[config.mk]
export PLATFORM = ihp-sg13g2
export DESIGN_NAME = vmem_local_seq
export DESIGN_NICKNAME = d
export VERILOG_FILES = /design/src/rtl/vmem_pkg.sv /design/src/rtl/vmem_ld_tag_pipe.sv /design/src/rtl/vmem_local_seq.sv
export SDC_FILE = /design/constraint.sdc
export NUM_CORES = 1
export LEC_CHECK = 0
export BUFFER_PORTS_ARGS = -buffer_cell sg13g2_buf_2
export CORE_AREA = 20 20 288 291
export DETAILED_ROUTE_END_ITERATION = 8
export DIE_AREA = 0 0 308 311
export HOLD_SLACK_MARGIN = 0.08
export PLACE_DENSITY_LB_ADDON = 0.12
export SYNTH_ARGS = -nofsm -noshare
export SYNTH_HDL_FRONTEND = slang
export SYNTH_SLANG_ARGS = --single-unit
[constraint.sdc]
create_clock -name clk -period 1.81 [get_ports clk]
set_input_delay 0.181 -clock clk [delete_from_list [all_inputs] [get_ports clk]]
set_output_delay 0.181 -clock clk [all_outputs]
set_load 0.05 [all_outputs]
[src/rtl/vmem_pkg.sv]
// Shared definitions for the local vector memory request path:
// op field bit positions, address patterns and the sequencer state encoding.
package vmem_pkg;

  localparam int OP_WIDTH     = 7;
  // req_op = {memop, pattern[1:0], size[1:0], signed, we}
  localparam int OP_MEMOP     = 6;
  localparam int OP_PAT_HI    = 5;
  localparam int OP_PAT_LO    = 4;
  localparam int OP_PAT_INDEX = 5;
  localparam int OP_WE        = 0;

  localparam logic [1:0] OP_PAT_UNIT   = 2'b00;
  localparam logic [1:0] OP_PAT_STRIDE = 2'b01;

  typedef enum logic [1:0] {
    ST_IDLE  = 2'b00,
    ST_ISSUE = 2'b01,
    ST_DRAIN = 2'b10,
    ST_FIN   = 2'b11
  } vmem_state_e;

  // Stores carry write data and indexed ops carry offsets, so both consume the beat stream.
  function automatic logic needs_bt_stream(input logic [OP_WIDTH-1:0] op);
    return op[OP_WE] | op[OP_PAT_INDEX];
  endfunction

endpackage

[src/rtl/vmem_ld_tag_pipe.sv]
// Delay line that carries the {valid, lane mask, last} tag of each issued load
// beat alongside the memory read latency, so the tag lines up with mem_out.
module vmem_ld_tag_pipe #(
  parameter int NUMLANES = 8,
  parameter int DEPTH    = 1
) (
  input  logic                clk,
  input  logic                reset,
  input  logic                in_valid,
  input  logic [NUMLANES-1:0] in_mask,
  input  logic                in_last,
  output logic                out_valid,
  output logic [NUMLANES-1:0] out_mask,
  output logic                out_last
);

  logic [DEPTH-1:0]               valid_r;
  logic [DEPTH-1:0][NUMLANES-1:0] mask_r;
  logic [DEPTH-1:0]               last_r;

  // Shift the tag one stage per cycle; reset drops everything in flight.
  always_ff @(posedge clk or posedge reset) begin
    if (reset) begin
      valid_r <= '0;
      mask_r  <= '0;
      last_r  <= '0;
    end else begin
      valid_r[0] <= in_valid;
      mask_r[0]  <= in_mask;
      last_r[0]  <= in_last;
      for (int i = 1; i < DEPTH; i++) begin
        valid_r[i] <= valid_r[i-1];
        mask_r[i]  <= mask_r[i-1];
        last_r[i]  <= last_r[i-1];
      end
    end
  end

  assign out_valid = valid_r[DEPTH-1];
  assign out_mask  = mask_r[DEPTH-1];
  assign out_last  = last_r[DEPTH-1];

endmodule

[src/rtl/vmem_local_seq.sv]
// Request sequencer in front of port A of the per-lane local vector memory.
// Splits one vector load/store into NUMLANES-wide beats, steps the base
// address per beat and tags returning load data with a lane mask and last flag.
module vmem_local_seq
  import vmem_pkg::*;
#(
  parameter int NUMLANES     = 8,
  parameter int DATAWORDSIZE = 16,
  parameter int VCWIDTH      = 32,
  parameter int MEMDEPTH     = 2048,
  parameter int LOGMEMDEPTH  = $clog2(MEMDEPTH),
  parameter int VLWIDTH      = 8,
  parameter int MEM_LAT      = 1
) (
  input  logic                             clk,
  input  logic                             reset,
  input  logic                             req_valid,
  output logic                             req_ready,
  input  logic [OP_WIDTH-1:0]              req_op,
  input  logic [LOGMEMDEPTH-1:0]           req_base,
  input  logic [VCWIDTH-1:0]               req_stride,
  input  logic [VLWIDTH-1:0]               req_vl,
  input  logic                             bt_valid,
  output logic                             bt_ready,
  input  logic [NUMLANES*DATAWORDSIZE-1:0] bt_data,
  input  logic [NUMLANES*16-1:0]           bt_offset,
  output logic                             mem_en,
  output logic [OP_WIDTH-1:0]              mem_op,
  output logic [LOGMEMDEPTH-1:0]           mem_address,
  output logic [VCWIDTH-1:0]               mem_stride,
  output logic [NUMLANES*16-1:0]           mem_offset,
  output logic [NUMLANES*DATAWORDSIZE-1:0] mem_data,
  input  logic [NUMLANES*DATAWORDSIZE-1:0] mem_out,
  output logic                             ld_valid,
  output logic [NUMLANES*DATAWORDSIZE-1:0] ld_data,
  output logic [NUMLANES-1:0]              ld_mask,
  output logic                             ld_last,
  output logic                             done,
  output logic                             err
);

  localparam int LANE_SHIFT = $clog2(NUMLANES);

  vmem_state_e              state_r;
  logic [OP_WIDTH-1:0]      op_r;
  logic [LOGMEMDEPTH-1:0]   addr_r;
  logic [VCWIDTH-1:0]       stride_r;
  logic [VLWIDTH-1:0]       rem_r;
  logic [VLWIDTH-1:0]       beats_r;
  logic                     req_ready_r;
  logic                     done_r;
  logic                     err_r;

  logic                     needs_bt_s;
  logic                     fire_s;
  logic                     last_beat_s;
  logic [LOGMEMDEPTH-1:0]   step_s;
  logic [NUMLANES-1:0]      mask_s;
  logic [VLWIDTH:0]         beats_calc_s;
  logic                     pipe_valid_s;
  logic [NUMLANES-1:0]      pipe_mask_s;
  logic                     pipe_last_s;

  // Beat qualification, per-beat address step and live-lane mask.
  always_comb begin
    needs_bt_s   = needs_bt_stream(op_r);
    fire_s       = (state_r == ST_ISSUE) && (!needs_bt_s || bt_valid);
    last_beat_s  = (beats_r == VLWIDTH'(1));
    beats_calc_s = ({1'b0, req_vl} + (VLWIDTH+1)'(NUMLANES - 1)) >> LANE_SHIFT;
    case (op_r[OP_PAT_HI:OP_PAT_LO])
      OP_PAT_UNIT:   step_s = LOGMEMDEPTH'(NUMLANES);
      OP_PAT_STRIDE: step_s = LOGMEMDEPTH'(stride_r << LANE_SHIFT);
      default:       step_s = '0;
    endcase
    mask_s = '0;
    for (int i = 0; i < NUMLANES; i++) begin
      mask_s[i] = (i < int'(rem_r));
    end
  end

  // Sequencer FSM: accept, issue beats, wait for the last load tag, pulse done.
  always_ff @(posedge clk or posedge reset) begin
    if (reset) begin
      state_r     <= ST_IDLE;
      op_r        <= '0;
      addr_r      <= '0;
      stride_r    <= '0;
      rem_r       <= '0;
      beats_r     <= '0;
      req_ready_r <= 1'b1;
      done_r      <= 1'b0;
      err_r       <= 1'b0;
    end else begin
      done_r <= 1'b0;
      err_r  <= 1'b0;
      case (state_r)
        ST_IDLE: begin
          if (req_valid) begin
            op_r     <= req_op;
            addr_r   <= req_base;
            stride_r <= req_stride;
            rem_r    <= req_vl;
            beats_r  <= VLWIDTH'(beats_calc_s);
            if ((req_vl == '0) || !req_op[OP_MEMOP]) begin
              state_r     <= ST_FIN;
              done_r      <= 1'b1;
              req_ready_r <= 1'b0;
            end else if (req_op[OP_WE] && (req_vl[LANE_SHIFT-1:0] != '0)) begin
              // Port A cannot mask lanes on write, so partial store beats are refused.
              err_r <= 1'b1;
            end else begin
              state_r     <= ST_ISSUE;
              req_ready_r <= 1'b0;
            end
          end
        end
        ST_ISSUE: begin
          if (fire_s) begin
            rem_r   <= (rem_r > VLWIDTH'(NUMLANES)) ? (rem_r - VLWIDTH'(NUMLANES)) : '0;
            beats_r <= beats_r - VLWIDTH'(1);
            addr_r  <= addr_r + step_s;
            if (last_beat_s) begin
              if (op_r[OP_WE]) begin
                state_r <= ST_FIN;
                done_r  <= 1'b1;
              end else begin
                state_r <= ST_DRAIN;
              end
            end
          end
        end
        ST_DRAIN: begin
          if (pipe_valid_s && pipe_last_s) begin
            state_r <= ST_FIN;
            done_r  <= 1'b1;
          end
        end
        ST_FIN: begin
          state_r     <= ST_IDLE;
          req_ready_r <= 1'b1;
        end
        default: begin
          state_r     <= ST_IDLE;
          req_ready_r <= 1'b1;
        end
      endcase
    end
  end

  vmem_ld_tag_pipe #(
    .NUMLANES (NUMLANES),
    .DEPTH    (MEM_LAT)
  ) u_ld_tag_pipe (
    .clk       (clk),
    .reset     (reset),
    .in_valid  (fire_s & ~op_r[OP_WE]),
    .in_mask   (mask_s),
    .in_last   (last_beat_s),
    .out_valid (pipe_valid_s),
    .out_mask  (pipe_mask_s),
    .out_last  (pipe_last_s)
  );

  assign req_ready   = req_ready_r;
  assign done        = done_r;
  assign err         = err_r;
  assign mem_en      = fire_s;
  assign bt_ready    = fire_s & needs_bt_s;
  assign mem_op      = op_r;
  assign mem_address = addr_r;
  assign mem_stride  = stride_r;
  // Beat payload is only presented while issuing so idle/reset outputs stay quiet.
  assign mem_data    = (state_r == ST_ISSUE) ? bt_data : '0;
  assign mem_offset  = (state_r == ST_ISSUE) ? bt_offset : '0;
  assign ld_valid    = pipe_valid_s;
  assign ld_mask     = pipe_mask_s;
  assign ld_last     = pipe_last_s;
  assign ld_data     = pipe_valid_s ? mem_out : '0;

endmodule

# ---- After elaboration in Yosys (flattened, before gate mapping)
# Index checks and enable logic that the tools add are counted.
dict set report word_totals {
  regBits 81
  input_bits 446
  wordCells 93
  output_inout_bits 449
}
dict set report classes {
  n_reduce_logical 17
  addsub 4
  bitwise 4
  magnitude_cmp 9
  n_eq_ne 10
  muxes 37
}
# operator n
set ops {}
lappend ops {{two-way mux 128 bit} 3}
lappend ops {{one-hot mux 11 bit (2 select lines)} 2}
lappend ops {{two-way mux 8 bit} 5}
lappend ops {{less-than comparator 3 x 8 -> 1 bit, first input constant} 4}
lappend ops {{one-hot mux 8 bit (2 select lines)} 2}
lappend ops {{two-way mux 11 bit} 2}
lappend ops {{less-than comparator 1 x 8 -> 1 bit, first input constant} 2}
lappend ops {{less-than comparator 2 x 8 -> 1 bit, first input constant} 2}
lappend ops {{two-way mux 1 bit} 14}
lappend ops {{two-way mux 2 bit} 6}
lappend ops {{adder 11 bit} 1}
lappend ops {{adder 8 x 3 -> 9 bit, second input constant} 1}
lappend ops {{equality test 8 x 1 -> 1 bit, second input constant} 1}
lappend ops {{greater-than comparator 8 x 4 -> 1 bit, second input constant} 1}
lappend ops {{zero test 8 bit} 1}
lappend ops {{one-hot mux 2 bit (4 select lines)} 1}
lappend ops {{subtractor 8 x 1 -> 8 bit, second input constant} 1}
lappend ops {{subtractor 8 x 4 -> 8 bit, second input constant} 1}
lappend ops {{inequality test 2 bit, second input constant} 3}
lappend ops {{AND reduction 3 bit} 2}
lappend ops {{AND reduction 5 bit} 1}
lappend ops {{equality test 2 x 1 -> 1 bit, second input constant} 2}
lappend ops {{equality test 2 bit, second input constant} 2}
lappend ops {{zero test 2 bit} 2}
lappend ops {{other kinds (13)} 19}

# ---- Logic depth before layout (Yosys ltp)
dict set report logic_depth {
  depth_word 6
  mapped_depth 9
  depth_no_buf 7
}

# ---- By module
# From an unflattened synthesis, not the netlist that was laid out.
dict set report unflattened {
  hier_cells 875
  hier_area_um2 11469.9
}
# module area_each_um2 seq_area_each_um2 n_inst cells_per_inst
set modules_own_cells {}
lappend modules_own_cells {vmem_local_seq 10972.8 3478.2 1 864}
lappend modules_own_cells {vmem_ld_tag_pipe 497.1 489.9 1 11}

# ---- Worst setup path after synthesis
# Ideal clock, no wire load.
dict set report synth_timing {
  path_type {flip-flop to flip-flop}
  start {reg op_r[4] (netlist: mem_op[4])}
  end {reg addr_r[10] (netlist: mem_address[10])}
  period_less_slack_ps 1467
  t_arrival_ps 1335
  path_slack_ps 343
  stages_incl_launch_ff 10
  required_ps 1678
  setup_ps 132
  path_buffers 2
  cell_sequence {dfrbpq_1 -> buf_4 -> nand2b_1 -> a221oi_1 -> o21ai_1 -> buf_2 -> nand4_1 -> nand4_1 -> a221oi_1 -> nand4_1}
}
dict set report synth_between {
  elab_chain_cells 5
  word_cells_on_any_way 6
  cone_classes {add/sub (1); eq/ne (1); mux (3); reduce/logical (1)}
}
# item line
set synth_rtl {}
lappend synth_rtl {{start: declaration} vmem_local_seq.sv:45} ;# logic [OP_WIDTH-1:0] op_r;
lappend synth_rtl {{start signal: assignment} vmem_local_seq.sv:99} ;# op_r <= req_op;
lappend synth_rtl {{equality test 2 x 1 -> 1 bit or zero test 2 bit (tied branches)} vmem_local_seq.sv:70} ;# case (op_r[OP_PAT_HI:OP_PAT_LO])
lappend synth_rtl {{one-hot mux 11 bit (2 select lines) *} vmem_local_seq.sv:70}
lappend synth_rtl {{adder 11 bit *} vmem_local_seq.sv:121} ;# addr_r <= addr_r + step_s;
lappend synth_rtl {{two-way mux 11 bit *} vmem_local_seq.sv:118} ;# if (fire_s) begin
lappend synth_rtl {{one-hot mux 11 bit (2 select lines) *} vmem_local_seq.sv:96} ;# case (state_r)
lappend synth_rtl {{end signal: assignment} vmem_local_seq.sv:100} ;# addr_r <= req_base;
lappend synth_rtl {{end signal: assignment} vmem_local_seq.sv:121}
lappend synth_rtl {{end: declaration} vmem_local_seq.sv:46} ;# logic [LOGMEMDEPTH-1:0] addr_r;
# Every way passes the cells marked *; elsewhere a longest branch is shown, timed or not. The select of a mux whose other input is x is not followed.
# A chain may end at the register's enable or synchronous reset.

# ---- Final worst setup path
dict set report layout_timing {
  start {reg state_r[0]}
  end {out mem_data[97]}
}
dict set report layout_between {
  elab_chain_cells 2
}
# item line
set layout_rtl {}
lappend layout_rtl {{start: declaration} vmem_local_seq.sv:44} ;# vmem_state_e state_r;
lappend layout_rtl {{start signal: assignment} vmem_local_seq.sv:84} ;# state_r <= ST_IDLE;
lappend layout_rtl {{start signal: assignment} vmem_local_seq.sv:105} ;# state_r <= ST_FIN;
lappend layout_rtl {{start signal: assignment} vmem_local_seq.sv:112} ;# state_r <= ST_ISSUE;
lappend layout_rtl {{equality test 2 x 1 -> 1 bit} vmem_local_seq.sv:173} ;# assign mem_data = (state_r == ST_ISSUE) ? bt_data : '0;
lappend layout_rtl {{two-way mux 128 bit} vmem_local_seq.sv:173}
lappend layout_rtl {{end: declaration} vmem_local_seq.sv:32} ;# output logic [NUMLANES*DATAWORDSIZE-1:0] mem_data,
# Every way passes these cells.

==> metrics.txt <==
syn_nets 1325; Seq cells post-synth 81; Yosys top cell by area dfrbpq_1; critical path class reg2out; RSZ-0062 raised after global routing false; mean post-synth cell area 13.2 sq um; Power Density between 700 and 800 mW/mm^2; fin crit period about 1.7 ns; hold_sp req_base[4]; die extent in x 308 um; Post-CTS Setup Bufs 0; largest net degree at the start of global routing 17; WP data arrival 1.47 ns; DRT iter0 DRCs roughly 480; setup TNS 0 ns; failing checks max-fanout violations; most common cell in the netlist and2_1; CTS tree done; Initial Utilization between 15 and 20%; fin. max-slew vios 0; vias per cell around 5; CP Launch Type flop; instance count along the most critical hold path 3; Crit. End Element primary output; transition time of the tightest slew-check pin roughly 0.39 ns; DIE HEIGHT around 310 um; n_taps 0; drt drc 0; vias in the first global route roughly 9500; count of cell types in the netlist 32; gr ovfl total 0; max-cap viol count 0; critical path required time between 1.5 and 2 ns; PortBufs around 890; # rows 70; Max Clk Rate roughly 610 MHz; Clock Pin Slew Worst Setup and Hold Paths approximately 0.030 ns; IO Count 895; final setup vio count 0; H-tree levels 4; total routed wirelength 72900 um; critical path peak fanout 7; Post-Synthesis Cells around 900; worst vdd ir 9.14 mV; top cells by area, synth dfrbpq_1 34%, and2_1 31%, mux2_1 6.7%; YS warnings 1; critical path endpoint mem_data[97]; dominant synthesized flop cell dfrbpq_1; Avg WL per Cell 38.4 um; Synth Cell Area roughly 0.012 sq mm; max-fanout violation count 1; antenna viol nets, final 0; Hold Path Class in2reg; Final Cycle Share around nine tenths; most frequent cells after synthesis 398 x and2_1, 81 x dfrbpq_1, 74 x buf_1; first-pass GRT wire length 93300 um; antenna violations before repair 0; Leakage about 3200 nW; Top Metal Used Metal5; outcome complete, but fails checks; share of cells above drive strength 1 about half; DRT Pass-1 Iters 4; Final Wtd Congestion 0.670; Vias 9528; DP Worst Slack 0.243 ns; die area ~0.096 sq mm; FF-to-FF Start mem_op[4]$_DFFE_PP0P_; share of the synthesized area in the top cell type between 30% and 40%; Critical Path Source state_r[0]$_DFFE_PP0P_; Metal2 wire length 36500 um; Final #Nets 2331; DP HPWL 66100 um; worst skew pair latency just over 0.3 ns; Area growth syn-to-layout 87.1%; sequential cell area fraction in the yosys report roughly 34%; clk_skew 0.0126 ns; Setup WS post-layout between 0.15 and 0.2 ns; n_diodes 0; clk sinks 81; FF-to-FF path depth 8; DR WL Metal3 between 30000 and 40000 um; clk root buf buf_8; Metal4 Wirelength 1940 um; TritonCTS Buffers 17; Core ar. 0.0709 sq mm; Relative slew margins 84.5%; final count of hold timing violations 0; worst r2r dst mem_address[9]$_DFFE_PP0P_; Longest Clk Path Bufs 2; reg2reg setup slack between 0.2 and 0.3 ns; Total GRT Usage between 9 and 10%
## cell families (layout without fill, tap and decap cells)
| group | Yosys count | after routing | share of synthesized area [%] |
|---|---|---|---|
| buf+inv | 106 | 1125 | 7.11 |
| flops | 81 | 81 | 34.3 |
| xor+xnor | 9 | 9 | 1.13 |
| simple gates | 554 | 554 | 43.2 |
| compound gates | 86 | 86 | 7.53 |
| mux | 43 | 43 | 6.75 |
## how the worst min path moves through the flow
stage                                  to  slack [ns]
2_1_floorplan        rem_r[6]$_DFFE_PP0P_        0.27
6_report       mem_address[4]$_DFFE_PP0P_        0.11
5_1_grt        mem_address[4]$_DFFE_PP0P_        0.10
3_3_place_gp         rem_r[6]$_DFFE_PP0P_        0.30
4_1_cts         mem_stride[3]$_DFFE_PP0P_        0.08
3_5_place_dp         rem_r[6]$_DFFE_PP0P_        0.30
## per-layer routing
layer | track usage [%] | vias up
Metal4 | 0.373 | 12
Metal1 | - | 4900
Metal2 | 22.0 | 4446
Metal3 | 15.0 | 170
Metal5 | 0.201 | -
## timing repair
| item | CTS | global route |
|---|---|---|
| hold buffers | 45 | 1 |
| endpoints found under the setup margin | 0 | 88 |
| gates resized for setup | 0 | 15 |
| hold endpoints to repair | 44 | 1 |
## registers in the layout, indices dropped and copies added (netlist names)
name,cells
mem_op,7
u_ld_tag_pipe.out_valid,1
rem_r,8
u_ld_tag_pipe.out_mask,8
beats_r,8
u_ld_tag_pipe.out_last,1
req_ready,1
mem_address,11
state_r,2
mem_stride,32
done,1
err,1
## power breakdown
group          internal, W  switching, W
clock              0.00135      0.000670
sequential         0.00357      0.000446
combinational      0.00334       0.00696
## layout by cell type, fill, tap and decap left out, types with 14 or more instances in the layout
cell type      synthesis  routed
a21oi_1               21      21
a22oi_1               14      14
and2_1               398     398
buf_1                 74     103
buf_16                 1      16
buf_2                  7     919
dfrbpq_1              81      81
dlygate4sd3_1          0      46
inv_1                 20      35
mux2_1                43      43
nand2_1               37      37
nand3_1               21      21
nor2_1                32      31
o21ai_1               36      36
## worst max-delay path, cell delays in order (launching register included)
cell and delay, ns:
dfrbpq_1 0.20, nor2b_1 0.14, buf_4 0.16, buf_8 0.09, buf_1 0.13, buf_1 0.16
and2_1 0.11, buf_2 0.16
## metrics by stage
step / power [W] / area [sq um] / cells / hold slack [ns] / utilization (%)
after floorplan: 0.0109 / 11600 / 879 / 0.271 / -
after global placement: 0.0144 / 20000 / 1820 / 0.296 / 28.2
after detailed placement: 0.0143 / 20000 / 1820 / 0.298 / 28.2
after CTS: 0.0165 / 21600 / 1897 / 0.0804 / 30.5
after global routing: 0.0172 / 21600 / 1898 / 0.103 / 30.5
final: 0.0163 / 21600 / 1898 / 0.114 / 30.5
## cell type report
cell class	instances	area, sq um
clock inverters	15	81.6
fillers	4946	49200
multi-input cells	692	6770
flip-flops and latches	81	3970
clock buffers	17	749
inverters	20	109
repair buffers	1073	9940
Power figures use the tool's default switching activity.
